==> src/rtl/common_bus_copier.sv <==
// Word-by-word block copier between two valid/ready bus initiators.
// Optional stall abort: define COMMON_BUS_COPIER_TIMEOUT_EN (limit = TIMEOUT).
module common_bus_copier #(
    parameter int TIMEOUT = 16
) (
    input  logic        clock,
    input  logic        reset,
    input  logic        start,
    input  logic [4:0]  src_address,
    input  logic [4:0]  dst_address,
    input  logic [5:0]  length,
    output logic        busy,
    output logic        done,
    output logic        error,
    output logic [5:0]  words_done,
    output logic        bus_read_vaild,
    input  logic        bus_read_ready,
    output logic [4:0]  bus_read_address,
    input  logic [31:0] bus_read_data,
    output logic        bus_write_vaild,
    input  logic        bus_write_ready,
    output logic [4:0]  bus_write_address,
    output logic [31:0] bus_write_data
);

    typedef enum logic [1:0] {
        IDLE,
        READ,
        WRITE,
        DONE
    } state_t;

    if (TIMEOUT < 1) begin : g_bad_timeout
        $error("TIMEOUT must be at least 1");
    end

    state_t      state;
    logic [4:0]  src_ptr;
    logic [4:0]  dst_ptr;
    logic [5:0]  len;
    logic [5:0]  count;
    logic [31:0] hold;

`ifdef COMMON_BUS_COPIER_TIMEOUT_EN
    localparam int TW = $clog2(TIMEOUT + 1);
    logic [TW-1:0] stall;
    logic          err;
    assign error = err;
`else
    assign error = 1'b0;
`endif

    always_ff @(posedge clock) begin
        if (reset) begin
            state   <= IDLE;
            src_ptr <= '0;
            dst_ptr <= '0;
            len     <= '0;
            count   <= '0;
            hold    <= '0;
`ifdef COMMON_BUS_COPIER_TIMEOUT_EN
            stall   <= '0;
            err     <= 1'b0;
`endif
        end else begin
            unique case (state)
                IDLE: begin
                    if (start) begin
                        src_ptr <= src_address;
                        dst_ptr <= dst_address;
                        len     <= length;
                        count   <= '0;
`ifdef COMMON_BUS_COPIER_TIMEOUT_EN
                        stall   <= '0;
                        err     <= 1'b0;
`endif
                        state   <= (length == 6'd0) ? DONE : READ;
                    end
                end
                READ: begin
                    if (bus_read_ready) begin
                        hold  <= bus_read_data;
                        state <= WRITE;
`ifdef COMMON_BUS_COPIER_TIMEOUT_EN
                        stall <= '0;
                    end else if (stall == TW'(TIMEOUT - 1)) begin
                        stall <= '0;
                        err   <= 1'b1;
                        state <= DONE;
                    end else begin
                        stall <= stall + 1'b1;
`endif
                    end
                end
                WRITE: begin
                    if (bus_write_ready) begin
                        src_ptr <= src_ptr + 5'd1;
                        dst_ptr <= dst_ptr + 5'd1;
                        count   <= count + 6'd1;
                        state   <= (count + 6'd1 == len) ? DONE : READ;
`ifdef COMMON_BUS_COPIER_TIMEOUT_EN
                        stall   <= '0;
                    end else if (stall == TW'(TIMEOUT - 1)) begin
                        stall <= '0;
                        err   <= 1'b1;
                        state <= DONE;
                    end else begin
                        stall <= stall + 1'b1;
`endif
                    end
                end
                DONE: begin
                    state <= IDLE;
                end
            endcase
        end
    end

    // Every output is a pure decode of registered state.
    assign busy              = (state != IDLE);
    assign done              = (state == DONE);
    assign words_done        = count;
    assign bus_read_vaild    = (state == READ);
    assign bus_read_address  = src_ptr;
    assign bus_write_vaild   = (state == WRITE);
    assign bus_write_address = dst_ptr;
    assign bus_write_data    = hold;

endmodule

==> config.mk <==
export PLATFORM = ihp-sg13g2
export DESIGN_NAME = common_bus_copier
export DESIGN_NICKNAME = d
export VERILOG_FILES = /design/src/rtl/common_bus_copier.sv
export SDC_FILE = /design/constraint.sdc
export NUM_CORES = 1
export LEC_CHECK = 0
export BUFFER_PORTS_ARGS = -buffer_cell sg13g2_buf_4
export CAP_MARGIN = 20
export CORE_MARGIN = 25
export CORE_UTILIZATION = 45
export CTS_CLUSTER_SIZE = 6
export DETAILED_ROUTE_END_ITERATION = 8
export GPL_TIMING_DRIVEN = 0
export PLACE_DENSITY = 0.73
export SYNTH_ARGS = -nofsm -noshare
export SYNTH_HDL_FRONTEND = slang
export SYNTH_SLANG_ARGS = --single-unit
==> constraint.sdc <==
create_clock -name clock -period 1.95 [get_ports clock]
set_input_delay 0.2925 -clock clock [delete_from_list [all_inputs] [get_ports clock]]
set_output_delay 0.2925 -clock clock [all_outputs]
set_load 0.02 [all_outputs]
==> flow_metrics.py, run 1 <==
metrics = {
    "status": {
        "status": "complete, no violations",
    },
    "timing": {
        "finalSetupTns_ns": 0,
        "fmax_mhz": 681,
        "relSlewSlack": 0.906,
        "drv_slew": 0,
        "min_period_ns": 1.47,
        "rsz0062_at_grt": "no",
        "skew_ns": 0.00677,
        "fin_crit_sh": 0.753,
        "drv_fanout": 0,
        "setup_viol": 0,
        "worst_pin_slew_ns": 0.236,
        "hold_viol_final": 0,
    },
    "die": {
        "die_w_um": 157,
        "fp.dieH_um": 157,
        "nWellTaps": 0,
        "dieArea_um2": 24600,
        "core_area_um2": 10800,
        "num_rows": 27,
        "boundaryPins": 106,
        "start_util": 0.475,
    },
    "critical_path": {
        "cp-end-kind": "flop",
        "critPathArrivalTime_ns": 1.55,
        "r2r-end": "bus_write_address[0]$_SDFFE_PP0P_",
        "critPathKind": "reg2reg",
        "critPathLaunchType": "flop",
        "timing.rr.start": "state[1]$_SDFFE_PP0P_",
        "ff2ff_path_depth": 8,
        "worstPathRequired_ns": 2.03,
        "r2r_slack_ns": 0.48,
        "crit_fanout": 8,
    },
    "final_layout": {
        "antenna_cells": 0,
        "area_growth_syn_to_layout_pct": 42.5,
        "drive_above_1_share": 0.251,
        "fillers": 572,
        "nets": 564,
    },
    "synthesis": {
        "postSynthCellCount": 321,
        "syn-cell-area_um2": 5140,
        "post_synth_num_cell_types": 31,
        "ys_ff_latch": 56,
        "avgSynthCellArea_um2": 16.0,
        "synthSimpleGateAreaFrac": 0.222,
        "synthXorXnorAreaFrac": 0.0198,
        "ys_seq_area_frac": 0.534,
        "synth_compound_area_frac": 0.157,
        "synth_comb_area_leader": "simple AND/OR/NAND/NOR gates",
        "synthMuxAreaShare": 0.0106,
        "yosysWarnings": 1,
    },
    "worst_hold_path": {
        "hold_path_class": "in2reg",
        "whs_path_depth": 3,
        "hold_path_startpoint": "bus_read_data[22]",
        "min_to": "bus_write_data[22]$_SDFFE_PP0P_",
    },
    "global_routing": {
        "grt_pass1_vias": 2796,
        "grt_max_degree": 9,
        "grt_usage": 0.0716,
        "antenna_found_initial": 0,
        "grt_overflow": 0,
        "grt_pass1_wl_mm": 19.2,
    },
    "cts": {
        "clockRootBuffer": "buf_4",
        "cts-htree-levels": 3,
        "ctsHoldBuffers": 0,
        "cts_sinks": 56,
        "clk_pin_slew_worst_paths_ns": 0.05,
        "insertion_delay_ns": 0.24,
        "post_cts_resized": 0,
        "cts_tree": "built",
        "cts_setup_buffers": 0,
        "numCtsBuffers": 9,
        "clockBufferDepth": 2,
    },
    "placed_design": {
        "place.gp.congestion": 0.537,
        "portBuffers": 104,
        "dp_hpwl_mm": 10.3,
    },
    "route": {
        "wl_per_cell_um": 24.5,
        "ant_nets": 0,
        "drc": 0,
        "wirelength_mm": 12.5,
        "firstDrtPassIters": 4,
        "vias": 2678,
        "post_drt_via_cell_ratio": 5.26,
        "dr.first_iter.drc_count": 132,
    },
    "flow_run": {
        "cap_violations": 0,
    },
    "power": {
        "power_density_nw_per_um2": 323,
        "p_total_mw": 2.37,
        "cellLeakagePower_nw": 261,
        "vdd_ir_drop_max_v": 0.00630,
    },
}
-- cells in the mapped netlist --
library cell  instances  area [µm²]
nand4_1               3        32.7
tiehi                 1        7.26
buf_2                 4        36.3
mux2_1                3        54.4
nor2b_1               2        18.1
nor2b_2               1        12.7
nand2_2               1        10.9
nor2_1               18         131
dfrbpq_1             56        2740
or2_1                 3        27.2
nand2_1              88         639
buf_8                 4        94.3
a22oi_1              13         141
nand2b_2              1        14.5
a21oi_1              43         390
nor3_1                5        45.4
o21ai_1              23         209
nand2b_1              8        72.6
buf_1                10        72.6
nor4_1                1        10.9
and3_1                4        50.8
a21o_1                3        38.1
buf_4                 3        43.5
a221oi_1              2        29.0
xor2_1                3        43.5
and2_1                7        63.5
xnor2_1               4        58.1
inv_1                 4        21.8
nand3b_1              1        12.7
inv_2                 1        7.26
tielo                 1        7.26
-- logic make-up after synthesis --
| group | after synthesis |
|---|---|
| buf+inv | 26 |
| simple gates | 143 |
| flops | 56 |
| compound gates | 84 |
| other cells | 2 |
| mux | 3 |
| xor+xnor | 7 |
-- metrics by stage --
step                      cells  worst slack [ns]  utilization  area (µm²)  hold WS, ns
after detailed placement    500             0.477        0.664        7190        0.294
final                       509             0.483        0.676        7320        0.219
after global placement      480             0.808        0.651        7050        0.289
after global routing        509             0.316        0.676        7320        0.196
after floorplan             376             0.881            -        5540        0.285
after CTS                   509             0.450        0.676        7320        0.206
-- report_power, final --
part / total, mW / internal [mW] / switching, mW
logic: 0.324 / 0.163 / 0.161
registers: 1.64 / 1.61 / 0.0234
clock network: 0.407 / 0.170 / 0.236
total: 2.37 / 1.95 / 0.420
-- state kept, by name, indices dropped and copies added, names as in the netlist --
register	cells
bus_read_address	5
bus_write_address	5
bus_write_data	32
len	6
state	2
words_done	6
-- worst max path at each step --
stage	cells past startpoint	end	slack (ns)	startpoint
2_1_floorplan	7	bus_write_data[22]$_SDFFE_PP0P_	0.88	state[0]$_SDFFE_PP0P_
3_3_place_gp	6	bus_write_address[0]$_SDFFE_PP0P_	0.81	bus_write_ready
3_5_place_dp	8	bus_write_address[0]$_SDFFE_PP0P_	0.48	state[1]$_SDFFE_PP0P_
4_1_cts	8	bus_write_address[0]$_SDFFE_PP0P_	0.45	state[1]$_SDFFE_PP0P_
5_1_grt	8	bus_write_address[0]$_SDFFE_PP0P_	0.32	state[1]$_SDFFE_PP0P_
6_report	8	bus_write_address[0]$_SDFFE_PP0P_	0.48	state[1]$_SDFFE_PP0P_
-- metal layers --
| metal | global-route usage | part of all wire | routed length, µm |
|---|---|---|---|
| Metal5 | 0 | 0 | 0 |
| Metal4 | 0 | 0.024 | 296 |
| Metal3 | 0.110 | 0.44 | 5480 |
| Metal2 | 0.186 | 0.54 | 6710 |
-- placed cells by master, fill, tap and decap left out, types with 4 or more instances in the layout --
| master | count |
|---|---|
| buf_4 | 116 |
| nand2_1 | 88 |
| dfrbpq_1 | 56 |
| tiehi | 56 |
| a21oi_1 | 43 |
| buf_1 | 30 |
| o21ai_1 | 23 |
| nor2_1 | 18 |
| a22oi_1 | 13 |
| nand2b_1 | 8 |
| and2_1 | 7 |
| nor3_1 | 5 |
| buf_8 | 4 |
| buf_2 | 4 |
| and3_1 | 4 |
| inv_1 | 4 |
| xnor2_1 | 4 |
-- worst max-delay path, stage by stage, from the launching register on --
cell and delay, ns:
dfrbpq_1 0.19, buf_8 0.07, buf_1 0.13, mux2_1 0.17, nor2b_2 0.20, buf_8 0.12, buf_1 0.16, o21ai_1 0.08
a221oi_1 0.18
-- final cells by class --
| class | count | area, µm² | area share |
|---|---|---|---|
| multi-input cells | 237 | 2100 | 0.287 |
| repair buffers | 124 | 1650 | 0.226 |
| clock buffers | 9 | 131 | 0.0178 |
| inverters | 5 | 29.0 | 0.00396 |
| flip-flops and latches | 56 | 2740 | 0.375 |
| plain buffers | 21 | 247 | 0.0337 |
| tie cells | 57 | 414 | 0.0565 |
Power figures use the tool's default switching activity.
==> run 2: changes to the inputs <==
--- a/config.mk
+++ b/config.mk
@@ -12,7 +12,7 @@
 export CTS_CLUSTER_SIZE = 6
 export DETAILED_ROUTE_END_ITERATION = 8
 export GPL_TIMING_DRIVEN = 0
-export PLACE_DENSITY = 0.73
+export PLACE_DENSITY = 0.76
 export SYNTH_ARGS = -nofsm -noshare
 export SYNTH_HDL_FRONTEND = slang
 export SYNTH_SLANG_ARGS = --single-unit
==> constraint.sdc (replaced) <==
create_clock -name clock -period 1.3 [get_ports clock]
set_input_delay 0.195 -clock clock [delete_from_list [all_inputs] [get_ports clock]]
set_output_delay 0.195 -clock clock [all_outputs]
set_load 0.02 [all_outputs]
==> run 2 against run 1 <==
  * Total power is 51% higher
  * Maximum frequency rose by 19%
  * Largest cell class unchanged
  * Utilization increased by 1.0 points
  * Global-route usage down 0.098 points
  * First-iteration DRC count down 7.6%
==> flow_metrics.py, run 2 (synthesized netlist as in run 1, its figures left out) <==
metrics = {
    "timing": {
        "drv_fanout": 0,
        "setup_viol": 0,
        "hold_viol_final": 0,
        "relSlewSlack": 0.908,
        "fin_crit_sh": 0.952,
        "worst_pin_slew_ns": 0.229,
        "drv_slew": 0,
        "skew_ns": 0.00780,
        "final.setup.worst_slack_ns": 0.0626,
        "min_period_ns": 1.24,
        "fmax_mhz": 808,
        "rsz0062_at_grt": "no",
        "finalSetupTns_ns": 0,
    },
    "critical_path": {
        "timing.rr.start": "state[1]$_SDFFE_PP0P_",
        "worstPathRequired_ns": 1.38,
        "ff2ff_path_depth": 8,
        "critPathLaunchType": "flop",
        "r2r_slack_ns": 0.06,
        "crit_path_max_incr_delay_ns": 0.19,
        "critPathArrivalTime_ns": 1.32,
        "crit_path_top_delay_cell": "dfrbpq_1",
        "critPathTopFamily": "buffers and inverters",
        "cp-end-kind": "flop",
        "r2r-end": "bus_write_address[0]$_SDFFE_PP0P_",
        "critical_path.cell_chain": "buf_8 > buf_4 > mux2_1 > nor2b_2 > buf_8 > buf_4 > o21ai_1 > a221oi_1",
        "cp_num_buf_inv": 4,
        "critPathKind": "reg2reg",
        "crit_fanout": 8,
    },
    "power": {
        "vdd_ir_drop_max_v": 0.00446,
        "cellLeakagePower_nw": 262,
        "power_density_nw_per_um2": 480,
    },
    "cts": {
        "cts_tree": "built",
        "clk_pin_slew_worst_paths_ns": 0.05,
        "insertion_delay_ns": 0.23,
        "cts_sinks": 56,
        "cts-htree-levels": 3,
        "clockRootBuffer": "buf_4",
        "numCtsBuffers": 9,
        "clockBufferDepth": 2,
        "ctsHoldBuffers": 0,
    },
    "placed_design": {
        "dp_hpwl_mm": 10.3,
        "portBuffers": 104,
        "place.gp.congestion": 0.543,
        "dpl_cell_area_um2": 7190,
        "pre_cts_ws_ns": -0.172,
    },
    "die": {
        "num_rows": 27,
        "fp.dieH_um": 157,
        "nWellTaps": 0,
        "core_area_um2": 10800,
        "dieArea_um2": 24600,
        "boundaryPins": 106,
        "die_w_um": 157,
        "start_util": 0.475,
    },
    "route": {
        "wl_metal4_um": 208,
        "firstDrtPassIters": 4,
        "dr.first_iter.drc_count": 122,
        "vias": 2597,
        "wl_per_cell_um": 24.3,
        "metal2_length_mm": 7.00,
        "wl_metal3_mm": 5.27,
        "post_drt_via_cell_ratio": 5.05,
        "ant_nets": 0,
        "drc": 0,
        "wirelength_mm": 12.5,
    },
    "flow_run": {
        "cap_violations": 0,
    },
    "global_routing": {
        "grt_pass1_wl_mm": 19.0,
        "grt_overflow": 0,
        "antenna_found_initial": 0,
        "grt_usage": 0.0706,
        "grt_max_degree": 9,
        "grt_pass1_vias": 2789,
    },
    "final_layout": {
        "drive_above_1_share": 0.276,
        "final_cell_mix": "buf_4 (123), nand2_1 (86), dfrbpq_1 (56), tiehi (56), a21oi_1 (42)",
        "nets": 569,
        "area_growth_syn_to_layout_pct": 44.6,
        "final_common_cell": "buf_4",
        "stdcell_area_um2": 7430,
        "largest_register_ffs": 32,
        "antenna_cells": 0,
    },
    "worst_hold_path": {
        "hold_path_class": "in2reg",
        "min_to": "bus_write_data[4]$_SDFFE_PP0P_",
        "hold_path_startpoint": "bus_read_data[4]",
        "whs_path_depth": 3,
    },
    "status": {
        "status": "complete, no violations",
    },
}
## run 2: cell types whose count changed in the layout (fill, tap and decap cells not counted), sizes merged
| cell | delta |
|---|---|
| buf | +5 |
## run 2: power breakdown
part / internal, mW / switching, mW / total, mW
clock network: 0.256 / 0.351 / 0.607
logic: 0.259 / 0.244 / 0.503
registers: 2.42 / 0.0360 / 2.46
total: 2.93 / 0.631 / 3.57
## run 2: how the worst max path moves through the flow
| stage | start | to | depth (start not counted) |
|---|---|---|---|
| floorplan | state[0]$_SDFFE_PP0P_ | bus_write_data[22]$_SDFFE_PP0P_ | 7 |
| global placement | words_done[0]$_SDFFE_PP0P_ | state[1]$_SDFFE_PP0P_ | 5 |
| detailed placement | state[1]$_SDFFE_PP0P_ | bus_write_address[0]$_SDFFE_PP0P_ | 8 |
| CTS | state[1]$_SDFFE_PP0P_ | bus_write_address[0]$_SDFFE_PP0P_ | 8 |
| global route | state[1]$_SDFFE_PP0P_ | bus_write_address[0]$_SDFFE_PP0P_ | 8 |
| finish | state[1]$_SDFFE_PP0P_ | bus_write_address[0]$_SDFFE_PP0P_ | 8 |
## run 2: metrics by stage
| step | cells | power (mW) | util | hold slack [ns] |
|---|---|---|---|---|
| CTS | 511 | 3.58 | 0.680 | 0.113 |
| global route | 514 | 3.70 | 0.686 | 0.0904 |
| global placement | 480 | 2.95 | 0.651 | 0.288 |
| finish | 514 | 3.57 | 0.686 | 0.124 |
| floorplan | 376 | 2.73 | - | 0.285 |
| detailed placement | 500 | 2.97 | 0.664 | 0.292 |
## run 2: final cells by class
cell class | count | area, µm²
Buffer | 21 | 247
Timing Repair Buffer | 129 | 1750
Sequential cell | 56 | 2740
Tie cell | 57 | 414
Multi-Input combinational cell | 237 | 2120
Fill cell | 543 | 3390
Inverter | 5 | 29.0
Clock buffer | 9 | 131
## run 2: what timing repair did
action / in CTS / in global routing
resized for setup: 9 / 12
setup endpoints to repair: 36 / 36
setup buffers: 2 / 3
pin swaps: 0 / 1
hold endpoints to repair: 0 / 0
## run 2: metal layers
metal | up-vias | part of all wire | global-route usage
Metal1 | 1446 | - | -
Metal2 | 1112 | 0.56 | 0.187
Metal3 | 39 | 0.42 | 0.105
Metal4 | 0 | 0.017 | 0.000188
Metal5 | - | 0 | 0
## run 2: worst reg2reg max path, stage delays in order, from the launching register on
cell      delay, ns
dfrbpq_1       0.19
buf_8          0.08
buf_4          0.09
mux2_1         0.15
nor2b_2        0.16
buf_8          0.10
buf_4          0.11
o21ai_1        0.06
a221oi_1       0.16
==> run 3: changes to the inputs <==
--- a/config.mk
+++ b/config.mk
@@ -7,6 +7,7 @@
 export LEC_CHECK = 0
 export BUFFER_PORTS_ARGS = -buffer_cell sg13g2_buf_4
 export CAP_MARGIN = 20
+export CORE_ASPECT_RATIO = 1.1
 export CORE_MARGIN = 25
 export CORE_UTILIZATION = 45
 export CTS_CLUSTER_SIZE = 6
==> run 3 against run 2 <==
  * Final cell count rose by 0.58%
  * Worst setup slack barely moved
  * Sequential share of layout area is 0.063 points lower
  * Critical path type unchanged
==> flow_metrics.py, run 3 (synthesized netlist as in run 1, its figures left out) <==
metrics = {
    "die": {
        "boundaryPins": 106,
        "start_util": 0.463,
        "die_w_um": 152,
        "dieArea_um2": 24600,
        "fp.dieH_um": 162,
        "core_area_um2": 11100,
        "nWellTaps": 0,
        "num_rows": 29,
    },
    "critical_path": {
        "critPathLaunchType": "flop",
        "critPathArrivalTime_ns": 1.34,
        "ff2ff_path_depth": 9,
        "cp-end-kind": "flop",
        "crit_fanout": 8,
        "r2r_slack_ns": 0.06,
        "timing.rr.start": "state[0]$_SDFFE_PP0P_",
        "critPathKind": "reg2reg",
        "r2r-end": "bus_read_address[3]$_SDFFE_PP0P_",
        "worstPathRequired_ns": 1.41,
    },
    "global_routing": {
        "antenna_found_initial": 0,
        "grt_usage": 0.0712,
        "grt_overflow": 0,
        "grt_pass1_vias": 2757,
        "grt_max_degree": 9,
        "grt_pass1_wl_mm": 19.5,
    },
    "timing": {
        "holdWs_ns": 0.128,
        "fin_crit_sh": 0.952,
        "skew_ns": 0.00595,
        "fmax_mhz": 808,
        "min_period_ns": 1.24,
        "relSlewSlack": 0.910,
        "setup_viol": 0,
        "worst_pin_slew_ns": 0.227,
        "drv_slew": 0,
        "finalSetupTns_ns": 0,
        "hold_viol_final": 0,
        "final.setup.worst_slack_ns": 0.0621,
        "drv_fanout": 0,
    },
    "route": {
        "wirelength_mm": 12.9,
        "wl_per_cell_um": 24.9,
        "ant_nets": 0,
        "firstDrtPassIters": 4,
        "post_drt_via_cell_ratio": 5.29,
        "drc": 0,
        "vias": 2737,
        "dr.first_iter.drc_count": 188,
    },
    "placed_design": {
        "place.gp.congestion": 0.560,
        "pre_cts_ws_ns": -0.0851,
        "dp.cells": 500,
        "portBuffers": 104,
        "dp_hpwl_mm": 10.6,
    },
    "cts": {
        "clk_pin_slew_worst_paths_ns": 0.05,
        "cts_tree": "built",
        "clockBufferDepth": 2,
        "cts_sinks": 56,
        "numCtsBuffers": 9,
        "clockRootBuffer": "buf_4",
        "cts-htree-levels": 3,
        "insertion_delay_ns": 0.23,
    },
    "power": {
        "power_density_nw_per_um2": 479,
        "cellLeakagePower_nw": 279,
        "vdd_ir_drop_max_v": 0.00484,
    },
    "final_layout": {
        "final_cell_mix": "buf_4 (120), nand2_1 (87), dfrbpq_1 (56), tiehi (56), a21oi_1 (43)",
        "antenna_cells": 0,
        "final_util": 0.671,
        "final_common_cell": "buf_4",
        "drive_above_1_share": 0.273,
        "largest_register_ffs": 32,
        "nets": 572,
        "area_growth_syn_to_layout_pct": 44.9,
        "fillers": 562,
        "final_cells": 517,
    },
    "flow_run": {
        "cap_violations": 0,
    },
    "worst_hold_path": {
        "min_to": "bus_write_data[9]$_SDFFE_PP0P_",
        "whs_path_depth": 3,
        "hold_path_startpoint": "bus_read_data[9]",
        "hold_path_class": "in2reg",
    },
    "status": {
        "status": "complete, no violations",
    },
}
-- run 3: metal layers --
layer | track usage | vias up | wire length [µm]
Metal1 | - | 1456 | -
Metal2 | 0.184 | 1192 | 6590
Metal3 | 0.110 | 87 | 5680
Metal4 | 0 | 2 | 556
Metal5 | 0 | - | 37
-- run 3: where the power goes --
part,internal (mW),switching [mW]
Combinational,0.259,0.246
Sequential,2.42,0.0364
Clock,0.256,0.347
-- run 3: worst max-delay path, cell delays in order (launching register included) --
cell      delay [ns]
dfrbpq_1        0.18
buf_4           0.07
buf_2           0.10
nand2b_2        0.16
buf_1           0.10
buf_1           0.10
buf_2           0.14
o21ai_1         0.11
a22oi_1         0.08
nor2_1          0.07
-- run 3: per-stage QoR --
stage / total power [mW] / instance area (µm²)
after CTS: 3.59 / 7380
final: 3.56 / 7440
after floorplan: 2.73 / 5540
after global routing: 3.70 / 7440
after global placement: 2.95 / 7050
after detailed placement: 2.98 / 7190
-- run 3: cell type report --
class / count / area, µm² / share of cell area
Inverter: 5 / 29.0 / 0.00390
Clock buffer: 9 / 131 / 0.0175
Sequential cell: 56 / 2740 / 0.369
Tie cell: 57 / 414 / 0.0556
Timing Repair Buffer: 132 / 1770 / 0.238
Multi-Input combinational cell: 237 / 2110 / 0.284
Buffer: 21 / 247 / 0.0331
-- run 3: timing repair --
item                       CTS  global route
pin swaps                    1             2
gates cloned                 0             0
hold buffers                 0             0
setup buffers                5             3
setup endpoints to repair   35            29
gates resized for setup      9            10
-- run 3: worst max path at each step --
| stage | startpoint | end | slack, ns | cells after the start |
|---|---|---|---|---|
| finish | state[0]$_SDFFE_PP0P_ | bus_read_address[3]$_SDFFE_PP0P_ | 0.06 | 9 |
| global route | state[0]$_SDFFE_PP0P_ | bus_read_address[1]$_SDFFE_PP0P_ | -0.02 | 9 |
| CTS | state[1]$_SDFFE_PP0P_ | bus_write_address[0]$_SDFFE_PP0P_ | 0.02 | 7 |
| detailed placement | state[0]$_SDFFE_PP0P_ | bus_write_data[24]$_SDFFE_PP0P_ | -0.09 | 9 |
| global placement | state[1]$_SDFFE_PP0P_ | bus_read_address[0]$_SDFFE_PP0P_ | 0.21 | 6 |
| floorplan | state[0]$_SDFFE_PP0P_ | bus_write_data[22]$_SDFFE_PP0P_ | 0.23 | 7 |
